--- src/rtl/int_ctrl_pri.sv ---
// int_ctrl_pri: N-source interrupt controller, two nesting priority levels.
// Build option INT_SYNC_EN adds a 2-flop synchroniser on src for async pins.
module int_ctrl_pri #(
    parameter int N_SRC = 5,
    parameter int ID_W  = 3
) (
    input  logic             clk,
    input  logic             rst,
    input  logic [N_SRC-1:0] src,
    input  logic [N_SRC-1:0] ie,
    input  logic             ea,
    input  logic [N_SRC-1:0] ip,
    input  logic [N_SRC-1:0] it,
    input  logic             int_ack,
    input  logic             reti,
    output logic             int_req,
    output logic [ID_W-1:0]  int_id,
    output logic [N_SRC-1:0] int_vec,
    output logic [N_SRC-1:0] pending,
    output logic [1:0]       in_svc
);

    logic [N_SRC-1:0] src_in;

`ifdef INT_SYNC_EN
    logic [N_SRC-1:0] sync1_q;
    logic [N_SRC-1:0] sync2_q;

    always_ff @(posedge clk or posedge rst) begin
        if (rst) begin
            sync1_q <= '0;
            sync2_q <= '0;
        end else begin
            sync1_q <= src;
            sync2_q <= sync1_q;
        end
    end

    assign src_in = sync2_q;
`else
    assign src_in = src;
`endif

    logic [N_SRC-1:0] src_q;
    logic [N_SRC-1:0] src_qq;
    logic [N_SRC-1:0] pend_q;
    logic [N_SRC-1:0] pend_d;
    logic [1:0]       svc_q;
    logic [1:0]       svc_d;
    logic             req_q;
    logic             req_d;
    logic [ID_W-1:0]  id_q;
    logic [ID_W-1:0]  id_d;
    logic [N_SRC-1:0] vec_q;
    logic [N_SRC-1:0] vec_d;

    logic             ack_ok;
    logic             ack_lvl;
    logic [N_SRC-1:0] elig;
    logic [N_SRC-1:0] hi;
    logic [N_SRC-1:0] lo;
    logic [N_SRC-1:0] cand;
    logic [ID_W-1:0]  win_id;

    assign ack_ok = int_ack & req_q;

    // A fresh edge beats the ack clear of the same source.
    always_comb begin
        ack_lvl = 1'b0;
        pend_d  = pend_q;
        for (int i = 0; i < N_SRC; i++) begin
            if (id_q == ID_W'(i)) begin
                ack_lvl = ip[i];
            end
            if (it[i]) begin
                pend_d[i] = (src_q[i] & ~src_qq[i])
                          | (pend_q[i] & ~(ack_ok && id_q == ID_W'(i)));
            end else begin
                pend_d[i] = src_q[i];
            end
        end
    end

    always_comb begin
        svc_d = svc_q;
        if (reti) begin
            if (svc_q[1]) begin
                svc_d[1] = 1'b0;
            end else begin
                svc_d[0] = 1'b0;
            end
        end
        if (ack_ok) begin
            if (ack_lvl) begin
                svc_d[1] = 1'b1;
            end else begin
                svc_d[0] = 1'b1;
            end
        end
    end

    assign elig = pend_q & ie & {N_SRC{ea}};
    assign hi   = elig & ip & {N_SRC{~svc_q[1]}};
    assign lo   = elig & ~ip & {N_SRC{svc_q == 2'b00}};
    assign cand = (|hi) ? hi : lo;

    always_comb begin
        win_id = '0;
        for (int i = N_SRC - 1; i >= 0; i--) begin
            if (cand[i]) begin
                win_id = ID_W'(i);
            end
        end
    end

    assign req_d = (|cand) & ~ack_ok;
    assign id_d  = req_d ? win_id : id_q;
    assign vec_d = ack_ok ? '0 : (cand & (~cand + N_SRC'(1)));

    always_ff @(posedge clk or posedge rst) begin
        if (rst) begin
            src_q  <= '0;
            src_qq <= '0;
            pend_q <= '0;
            svc_q  <= '0;
            req_q  <= 1'b0;
            id_q   <= '0;
            vec_q  <= '0;
        end else begin
            src_q  <= src_in;
            src_qq <= src_q;
            pend_q <= pend_d;
            svc_q  <= svc_d;
            req_q  <= req_d;
            id_q   <= id_d;
            vec_q  <= vec_d;
        end
    end

    assign int_req = req_q;
    assign int_id  = id_q;
    assign int_vec = vec_q;
    assign pending = pend_q;
    assign in_svc  = svc_q;

endmodule
--- config.mk ---
export PLATFORM = asap7
export DESIGN_NAME = int_ctrl_pri
export DESIGN_NICKNAME = d
export VERILOG_FILES = /design/src/rtl/int_ctrl_pri.sv
export SDC_FILE = /design/constraint.sdc
export NUM_CORES = 1
export LEC_CHECK = 0
export ABC_AREA = 1
export BUFFER_PORTS_ARGS = -buffer_cell BUFx2_ASAP7_75t_R
export CELL_PAD_IN_SITES_DETAIL_PLACEMENT = 1
export CELL_PAD_IN_SITES_GLOBAL_PLACEMENT = 1
export CORE_ASPECT_RATIO = 0.6
export CORE_MARGIN = 2.5
export CORE_UTILIZATION = 46
export CORNER = BC
export DETAILED_ROUTE_END_ITERATION = 8
export GPL_ROUTABILITY_DRIVEN = 0
export PLACE_DENSITY_LB_ADDON = 0.1
export SETUP_SLACK_MARGIN = 10.0
export SYNTH_ARGS = -nofsm -noshare
export SYNTH_HDL_FRONTEND = slang
export SYNTH_SLANG_ARGS = --single-unit
--- constraint.sdc ---
# times in ps, capacitances in fF
create_clock -name clk -period 440 [get_ports clk]
set_clock_uncertainty 20 [all_clocks]
set_input_delay 132 -clock clk [delete_from_list [all_inputs] [get_ports clk]]
set_output_delay 132 -clock clk [all_outputs]
set_load 0.5 [all_outputs]
; Word level (Yosys, flattened, before mapping)
; Cells that the tools add are included.
[classes]
n_bitwise = 38
muxes = 22
eq_ne = 4
add_sub_neg = 1
reduce_logical = 9
[op_table]
columns = operator, count
row1 = $and 5x5->5, 7
row2 = $mux 3, 5
row3 = $mux 1, 13
row4 = $and 1x1->1, 12
row5 = $not 1->1, 12
row6 = $mux 5, 2
row7 = $not 5->5, 2
row8 = $reduce_or 5->1, 2
row9 = $eq 3x2->1 const B, 2
row10 = $add 5x1->5 const B, 1
row11 = $logic_and 1x1->1, 5
row12 = $or 1x1->1, 5
row13 = $mux 2, 2
row14 = $eq 3x1->1 const B, 1
row15 = $eq 3x3->1 const B, 1
row16 = $logic_not 3->1, 1
row17 = $logic_not 2->1, 1
[totals]
word_cells = 81
inputBits = 25
out_inout_bits = 16
register_bits = 26

; Longest topological paths before layout
; Gate-level depths: netlist of the first run.
[logic_depth]
ltp_word = 11
mapped_depth = 11
ltp_nobuf = 10

; Worst setup path after synthesis of the first run
; Ideal clock, no wire load.
[synth_timing]
path_type = input to register
from = input ea
to = register id_q[2], in the netlist int_id[2]
required_ps = 404.9
t_arrival_ps = 268.3
n_path_buf = 1
path_slack_ps = 136.6
setup_ps = 15.1
stages = 11
path_cell_list = BUFx6f NAND2x2 NOR3x2 NOR2x2 INVx3 NOR2x2 AOI21x1 NAND2x2 OAI21x1 NAND2x2 OAI21x1
[synth_via]
elab_cells_between_ends = 14
classes_between = mux (6) / bitwise (6) / reduce/logical (2)
[synth_lines]
columns = item, line_no
row1 = "start, declared", 11  ; input logic ea,
row2 = $and 5x5->5 *, 102  ; assign elig = pend_q & ie & {N_SRC{ea}};
row3 = $and 5x5->5 (2 in a row), 103  ; assign hi = elig & ip & {N_SRC{~svc_q[1]}};
row4 = $reduce_or 5->1, 105  ; assign cand = (|hi) ? hi : lo;
row5 = $mux 5 *, 105
row6 = $reduce_or 5->1 *, 116  ; assign req_d = (|cand) & ~ack_ok;
row7 = $and 1x1->1 *, 116
row8 = via req_d, 51  ; logic req_d;
row9 = "end signal, assigned", 135  ; id_q <= id_d;
row10 = "end, declared", 52  ; logic [ID_W-1:0] id_q;
; Mark *: on every way through the listed nets, which the timed path passes. The rest lies on a longest branch.
; A chain may end at the register's enable or synchronous reset.

; Final worst setup path of the first run
[layout_timing]
from = register svc_q[1], in the netlist in_svc[1]
to = output in_svc[1]
[layout_lines]
columns = item, line_no
row1 = "start, declared", 48  ; logic [1:0] svc_q;
row2 = "start signal, assigned", 133  ; svc_q <= svc_d;
row3 = "end, declared", 20  ; output logic [1:0] in_svc
; No word-level cell between the ends.

==> results of run 1 <==
## Yosys cell counts (all sizes together) (3+ instances only)
master / number
AND2: 3
AND3: 6
AND4: 5
AO32: 6
AOI21: 4
BUF: 4
DFFASRHQN: 26
INV: 47
NAND2: 26
NAND3: 3
NOR2: 15
NOR3: 5
OAI21: 6
OR4: 6
## metrics by stage
step | utilization [%] | power [mW] | area, sq um | std cells | hold slack, ps
after detailed placement | 59.98 | 0.2528 | 28.08 | 268 | 12.86
after floorplan | - | 0.2227 | 24.49 | 194 | 11.89
final | 60.82 | 0.2973 | 28.47 | 272 | 10.55
after global routing | 60.82 | 0.3091 | 28.47 | 272 | 12.88
after global placement | 59.98 | 0.2504 | 28.08 | 268 | 12.10
after CTS | 60.82 | 0.2995 | 28.47 | 272 | 11.43
## layer usage
layer	global-route usage, %	vias to the layer above	routed length (um)
M7	0	-	0
M6	0	0	0
M5	1.553	0	30
M2	9.497	897	213
M4	3.174	24	67
M1	-	629	-
M3	8.076	87	231
## sequential cells by signal (all words and copies together) (netlist names)
register  count
src_q         5
int_vec       5
int_req       1
src_qq        5
in_svc        2
pending       5
int_id        3
## layout make-up
class                      instances  area (sq um)
tie                               26         1.137
sequential                        26         9.856
timing repair buffer              40         2.916
tap                               38         1.108
inverter                          47         2.158
fill                             370         18.34
clock buffer                       4        0.3937
multi-input combinational         91         10.91
## how the worst min path moves through the flow
stage	cells after the start	end	slack, ps	start
2_1_floorplan	1	src_qq[0]$_DFF_PP0_	12	src_q[0]$_DFF_PP0_
6_report	1	src_qq[2]$_DFF_PP0_	11	src_q[2]$_DFF_PP0_
3_3_place_gp	1	src_qq[0]$_DFF_PP0_	12	src_q[0]$_DFF_PP0_
3_5_place_dp	1	src_qq[0]$_DFF_PP0_	13	src_q[0]$_DFF_PP0_
5_1_grt	1	src_qq[2]$_DFF_PP0_	13	src_q[2]$_DFF_PP0_
4_1_cts	1	src_qq[2]$_DFF_PP0_	11	src_q[2]$_DFF_PP0_
## worst max-delay path, delay by kind of cell (launching register included)
family / cells / cell delay [ps]
flip-flops: 1 / 76
buffers and inverters: 2 / 47
## power groups by stage
| stage | registers, mW | logic, mW | clock network, mW |
|---|---|---|---|
| finish | 0.115 | 0.135 | 0.0472 |
| global route | 0.116 | 0.143 | 0.0500 |
| CTS | 0.115 | 0.136 | 0.0482 |
| detailed placement | 0.117 | 0.136 | 0 |
| global placement | 0.116 | 0.134 | 0 |
| floorplan | 0.104 | 0.119 | 0 |
## cell families after synthesis
logic type | count (synthesis) | share of synthesized area [%]
compound gates | 21 | 11.21
flops | 26 | 42.12
simple gates | 70 | 35.39
other cells | 1 | 0.1869
buf+inv | 51 | 11.09
==> results.yml, run 1 <==
clock_tree:
  numCtsBuffers: 3
  clkLatencyLatePin_ps: 38
  cts.sinks: 26
  cts_setup_buffers: 0
  postCtsResizedCells: 0
  cts_hold_buf: 0
  cts_max_level: 1
  root_buffer: "BUFx2"
  cts_tree: "done"
  clk_pin_slew_ps: 33
  clk_path_buf_depth: 2
route:
  via_per_inst: 6.018
  drt_iter0_drc: 57
  drtAntennaViolNets: 0
  routed_wl_um: 543
  firstDrtPassIters: 2
  drc: 0
  vias: 1637
  wire_per_inst_um: 1.996
sta:
  fmax_mhz: 3179
  worst_slew_pin_slew_ps: 163.9
  timing.final.ws_setup_ps: 125.5
  fin_crit_ps: 314.5
  fin_setup_tns_ps: 0
  rsz0062_at_grt: "false"
  hold_violations: 0
  slew_headroom_pct: 48.78
  maxSlewViolCount: 0
  setup_violations: 0
  final.period_utilization_pct: 71.48
critical_path:
  cp.required_ps: 288
  critical_path.max_fanout: 7
  end_kind: "output pin"
  timing.rr.end: "int_id[0]$_DFFE_PP0P_"
  r2r_start: "in_svc[1]$_DFF_PP0_"
  startpoint_type: "flop"
  worst_ep_arrival_time_ps: 163
  crit_start: "in_svc[1]$_DFF_PP0_"
  worstSetupPathType: "reg2out"
  rrSetupSlack_ps: 184
  crit_chain: "INVx1, BUFx2"
  worstRegToRegCells: 9
  cp_slowest_cell: "DFFASRHQNx1"
  critPathMaxStageDelay_ps: 76
  worstSetupEndpoint: "in_svc[1]"
global_route:
  grt_start_max_net_pins: 27
  grtUsageTotal_pct: 4.523
  grt_first_pass_wirelength_um: 852
  grt_pass1_vias: 1640
  grt_overflow: 0
pwr:
  p_comb_share_pct: 45.5
  switching_share_pct: 43.76
  power_switching_mw: 0.1301
  seqPwrFrac_pct: 38.6
  power_density_nw_per_um2: 10440
  p_int_mw: 0.1672
  ir_drop_mv: 2.855
  p_leak_nw: 13.98
  p_clk_share_pct: 15.9
synthesis:
  synth.distinct_cells: 26
  async_reset_ff_share_pct: 100.0
  synth_seq_cells: 26
  synth_top_flop_cell: "DFFASRHQNx1"
  synth-seq-area-share_pct: 42.12
  yosys_warnings: 1
  synth_area_leader_cell: "DFFASRHQNx1"
  synth_top_area_share_pct: 42.12
  synthTopCellsByArea: "DFFASRHQNx1, NAND2x2, INVx1"
  netlist_instances: 169
  synth_area_sq_um: 23.40
  syn_avg_cell_area_sq_um: 0.1385
final_layout:
  layout.nets: 260
  post_route_cells_drive_above_1_share_pct: 32.48
  syn_to_final_growth_pct: 21.68
  antenna_cells: 0
  final_common_cell: "BUFx2"
  most-common-layout-cells: "BUFx2, INVx1, DFFASRHQNx1, TIEHIx1"
die:
  die_h_um: 10.52
  io_pins: 41
  die-area_sq_um: 149.5
  rows: 19
  core_sq_um: 46.82
  die_x_um: 14.21
  start_util_pct: 49.99
job:
  max-cap-violations: 0
run_status:
  status: "finished clean"
worst_hold_path:
  hold_class: "reg2reg"
placed_design:
  port_buffers: 40
  dp_hpwl_um: 471.9
  pre_cts_ws_ps: 111.5
Note: power is estimated with default switching activity, not from simulation.
==> run 2, diff against run 1 <==
--- a/config.mk
+++ b/config.mk
@@ -11,7 +11,7 @@
 export CELL_PAD_IN_SITES_GLOBAL_PLACEMENT = 1
 export CORE_ASPECT_RATIO = 0.6
 export CORE_MARGIN = 2.5
-export CORE_UTILIZATION = 46
+export CORE_UTILIZATION = 39
 export CORNER = BC
 export DETAILED_ROUTE_END_ITERATION = 8
 export GPL_ROUTABILITY_DRIVEN = 0
==> constraint.sdc (replaced) <==
# times in ps, capacitances in fF
create_clock -name clk -period 275 [get_ports clk]
set_clock_uncertainty 20 [all_clocks]
set_input_delay 82.5 -clock clk [delete_from_list [all_inputs] [get_ports clk]]
set_output_delay 82.5 -clock clk [all_outputs]
set_load 0.5 [all_outputs]
==> results.yml, run 2 (synthesis gave the netlist of run 1 again) <==
clock_tree:
  cts_tree: "done"
  postCtsResizedCells: 0
  cts.sinks: 26
  cts_hold_buf: 0
  root_buffer: "BUFx2"
  numCtsBuffers: 3
  clk_path_buf_depth: 2
  cts_max_level: 1
  cts_setup_buffers: 0
  clk_pin_slew_ps: 35
  clkLatencyLatePin_ps: 39
die:
  die-area_sq_um: 165.0
  start_util_pct: 41.54
  die_x_um: 15
  rows: 21
  io_pins: 41
  core_sq_um: 56.34
  die_h_um: 11
run_status:
  status: "finished clean"
critical_path:
  timing.rr.end: "int_id[0]$_DFFE_PP0P_"
  worst_ep_arrival_time_ps: 150
  crit_start: "int_id[1]$_DFFE_PP0P_"
  rrSetupSlack_ps: 44
  startpoint_type: "flop"
  r2r_start: "in_svc[1]$_DFF_PP0_"
  cp_slowest_cell: "DFFASRHQNx1"
  end_kind: "output pin"
  critPathMaxStageDelay_ps: 64
  critical_path.max_fanout: 7
  crit_chain: "INVx1, BUFx2"
  cp.required_ps: 173
  worstRegToRegCells: 10
  worstSetupPathType: "reg2out"
  worstSetupEndpoint: "int_id[1]"
pwr:
  p_leak_nw: 14.56
  total_power_mw: 0.4693
  power_density_nw_per_um2: 16120
  ir_drop_mv: 5.260
route:
  vias: 1582
  wl_m3_um: 219
  wire_per_inst_um: 1.912
  routed_wl_um: 541
  drt_iter0_drc: 22
  drc: 0
  wl_m2_um: 220
  drtAntennaViolNets: 0
  via_per_inst: 5.590
  firstDrtPassIters: 2
  wl_m4_um: 66
final_layout:
  post_route_cells_drive_above_1_share_pct: 34.44
  antenna_cells: 0
  layout.nets: 267
  final_cell_area_sq_um: 29.10
  final_common_cell: "BUFx2"
  most-common-layout-cells: "BUFx2, INVx1, DFFASRHQNx1, TIEHIx1"
  fill_cells: 417
  syn_to_final_growth_pct: 24.36
worst_hold_path:
  hold_class: "reg2reg"
sta:
  maxSlewViolCount: 0
  worst_slew_pin_slew_ps: 83.58
  fmax_mhz: 3959
  setup_violations: 0
  fin_crit_ps: 252.6
  slew_headroom_pct: 73.88
  final.period_utilization_pct: 91.85
  rsz0062_at_grt: "false"
  hold_violations: 0
global_route:
  grt_start_max_net_pins: 16
  grt_overflow: 0
  grt_pass1_vias: 1672
  grt_first_pass_wirelength_um: 853
  grtUsageTotal_pct: 4.026
placed_design:
  post_dp_cell_area_sq_um: 28.81
  dp_hpwl_um: 484.4
  port_buffers: 40
job:
  max-cap-violations: 0
==> run 2: final cells by class <==
type / count / area, sq um / share of cell area, %
inverter: 47 / 2.158 / 7.415
sequential: 26 / 9.856 / 33.87
clock buffer: 3 / 0.2187 / 0.7515
tie: 26 / 1.137 / 3.908
clock inverter: 1 / 0.07290 / 0.2505
timing repair buffer: 47 / 3.528 / 12.12
multi-input combinational: 91 / 10.91 / 37.47
tap: 42 / 1.225 / 4.208
==> run 2: worst max-delay path: cells and delay by family (launching register included) <==
kind                   cells  cell delay [ps]
DFF                        1               64
buffers and inverters      2               46
==> run 2: metrics by stage <==
stage          std cells  util [%]  TNS, ps  hold WS, ps  setup slack (ps)
2_1_floorplan        194         -        0        11.89             21.12
3_3_place_gp         279     51.14  -0.6618        12.33           -0.6618
3_5_place_dp         279     51.14   -5.139        12.79            -3.255
4_1_cts              283     51.66        0        12.58             21.24
5_1_grt              283     51.66        0        12.73             15.11
6_report             283     51.66        0        12.35             22.41
==> run 2: how the worst min path moves through the flow <==
stage / slack, ps / from / to / cells after the start
finish: 12 / src_q[0]$_DFF_PP0_ / src_qq[0]$_DFF_PP0_ / 1
global route: 13 / src_q[0]$_DFF_PP0_ / src_qq[0]$_DFF_PP0_ / 1
CTS: 13 / src_q[0]$_DFF_PP0_ / src_qq[0]$_DFF_PP0_ / 1
detailed placement: 13 / src_q[0]$_DFF_PP0_ / src_qq[0]$_DFF_PP0_ / 1
global placement: 12 / src_q[0]$_DFF_PP0_ / src_qq[0]$_DFF_PP0_ / 1
floorplan: 12 / src_q[0]$_DFF_PP0_ / src_qq[0]$_DFF_PP0_ / 1
==> run 2: report_power, final <==
group	leakage [nW]	internal [mW]	switching, mW
Sequential	2.96	0.147	0.0265
Combinational	11.4	0.0952	0.137
Clock	0.179	0.0173	0.0466
Total	14.6	0.259	0.210
==> run 2: routing by layer <==
layer  up-vias  GRT usage [%]  part of all wire [%]
M7           -              0                     0
M6           0              0                     0
M5           0          1.579                   6.5
M4          25          3.065                    12
M3          66          6.798                    40
M2         848          8.512                    41
M1         643              -                     -
==> run 3, diff against run 2 <==
--- a/config.mk
+++ b/config.mk
@@ -11,7 +11,7 @@
 export CELL_PAD_IN_SITES_GLOBAL_PLACEMENT = 1
 export CORE_ASPECT_RATIO = 0.6
 export CORE_MARGIN = 2.5
-export CORE_UTILIZATION = 39
+export CORE_UTILIZATION = 46
 export CORNER = BC
 export DETAILED_ROUTE_END_ITERATION = 8
 export GPL_ROUTABILITY_DRIVEN = 0
==> constraint.sdc (replaced) <==
# times in ps, capacitances in fF
create_clock -name clk -period 310 [get_ports clk]
set_clock_uncertainty 20 [all_clocks]
set_input_delay 93 -clock clk [delete_from_list [all_inputs] [get_ports clk]]
set_output_delay 93 -clock clk [all_outputs]
set_load 0.5 [all_outputs]
==> results.yml, run 3 (synthesis gave the netlist of run 1 again) <==
run_status:
  status: "finished clean"
die:
  die-area_sq_um: 149.5
  rows: 19
  io_pins: 41
  core_sq_um: 46.82
  die_x_um: 14.21
  die_h_um: 10.52
  start_util_pct: 49.99
global_route:
  grt_pass1_vias: 1672
  grt_overflow: 0
  grt_first_pass_wirelength_um: 862
  grtUsageTotal_pct: 4.588
  grt_start_max_net_pins: 27
sta:
  fin_crit_ps: 276.8
  fmax_mhz: 3613
  maxSlewViolCount: 0
  rsz0062_at_grt: "false"
  whs_ps: 12.02
  worst_slew_pin_slew_ps: 160.4
  hold_violations: 0
  slew_headroom_pct: 49.89
  timing.final.ws_setup_ps: 33.23
  final.period_utilization_pct: 89.28
  fin_setup_tns_ps: 0
  setup_violations: 0
job:
  max-cap-violations: 0
critical_path:
  timing.critical_path.buf_inv: 2
  startpoint_type: "flop"
  crit_chain: "INVx1, BUFx2"
  worst_ep_arrival_time_ps: 164
  worstSetupPathType: "reg2out"
  cpLargestDelayFamily: "flip-flops"
  critPathMaxStageDelay_ps: 77
  critical_path.max_fanout: 7
  cp_slowest_cell: "DFFASRHQNx1"
  end_kind: "output pin"
  cp.required_ps: 197
  rrSetupSlack_ps: 50
route:
  wl_m3_um: 238
  wl_m2_um: 208
  firstDrtPassIters: 3
  wl_m4_um: 70
  maxUsedRoutingLayer: "M5"
  routed_wl_um: 551
  drtAntennaViolNets: 0
  wire_per_inst_um: 2.026
  vias: 1665
  drt_iter0_drc: 69
  via_per_inst: 6.121
  drc: 0
final_layout:
  antenna_cells: 0
  final_cell_count_no_fill: 272
  layout.nets: 260
  most-common-layout-cells: "BUFx2, INVx1, DFFASRHQNx1, TIEHIx1"
  post_route_cells_drive_above_1_share_pct: 32.48
  syn_to_final_growth_pct: 21.68
  final_common_cell: "BUFx2"
placed_design:
  pre_cts_ws_ps: 20.09
  dp_hpwl_um: 471.6
  port_buffers: 40
  dp_cells: 268
clock_tree:
  cts_setup_buffers: 0
  clk_path_buf_depth: 2
  postCtsResizedCells: 0
  cts_hold_buf: 0
  numCtsBuffers: 3
  root_buffer: "BUFx2"
  cts_max_level: 1
  clk_pin_slew_ps: 34
  cts.sinks: 26
  clkLatencyLatePin_ps: 38
  cts_tree: "done"
pwr:
  power_density_nw_per_um2: 14840
  total_power_mw: 0.4226
  p_leak_nw: 13.98
  ir_drop_mv: 4.340
worst_hold_path:
  hold_class: "reg2reg"
## run 3: cell types whose count changed in the layout (fill, tap and decap cells not counted), sizes merged
| cell | delta |
|---|---|
| INV | -1 |
| BUF | -6 |
## run 3: worst paths after layout
check | to | cells past startpoint | start
max reg2reg | int_id[0]$_DFFE_PP0P_ | 9 | in_svc[1]$_DFF_PP0_
min in group asynchronous | src_q[4]$_DFF_PP0_ | 2 | rst
min | src_qq[2]$_DFF_PP0_ | 1 | src_q[2]$_DFF_PP0_
max in group asynchronous | pending[0]$_DFF_PP0_ | 2 | rst
max | in_svc[1] | 2 | in_svc[1]$_DFF_PP0_
min reg2reg | src_qq[2]$_DFF_PP0_ | 1 | src_q[2]$_DFF_PP0_
## run 3: metrics by stage
step / area [sq um] / util [%]
6_report: 28.47 / 60.82
3_3_place_gp: 28.08 / 59.98
4_1_cts: 28.47 / 60.82
5_1_grt: 28.47 / 60.82
3_5_place_dp: 28.08 / 59.98
2_1_floorplan: 24.49 / -
## run 3: metal layers
layer | vias to the layer above | GRT usage, %
M6 | 0 | 0
M7 | - | 0
M5 | 0 | 1.635
M3 | 101 | 8.340
M4 | 27 | 3.174
M1 | 629 | -
M2 | 908 | 9.450
## run 3: where the power goes
| group | switching, mW | internal [mW] |
|---|---|---|
| sequential | 0.0325 | 0.130 |
| clock | 0.0393 | 0.0279 |
| combinational | 0.114 | 0.0792 |
| total | 0.185 | 0.237 |
## run 3: layout make-up
class / count / area (sq um)
well taps: 38 / 1.108
tie cells: 26 / 1.137
fillers: 368 / 18.34
inverters: 47 / 2.158
flip-flops and latches: 26 / 9.856
repair buffers: 40 / 2.916
clock buffers: 4 / 0.3937
multi-input cells: 91 / 10.91
## run 3: worst reg2reg max path, stage delays in order, from the launching register on
cell and delay [ps]:
DFFASRHQNx1 77, NAND2x2 29, NOR3x2 21, NOR2x2 18, NAND3x1 17, OAI21x1 20
NOR2x1 15, AOI21x1 12, OAI21x1 9, NAND2x1 10
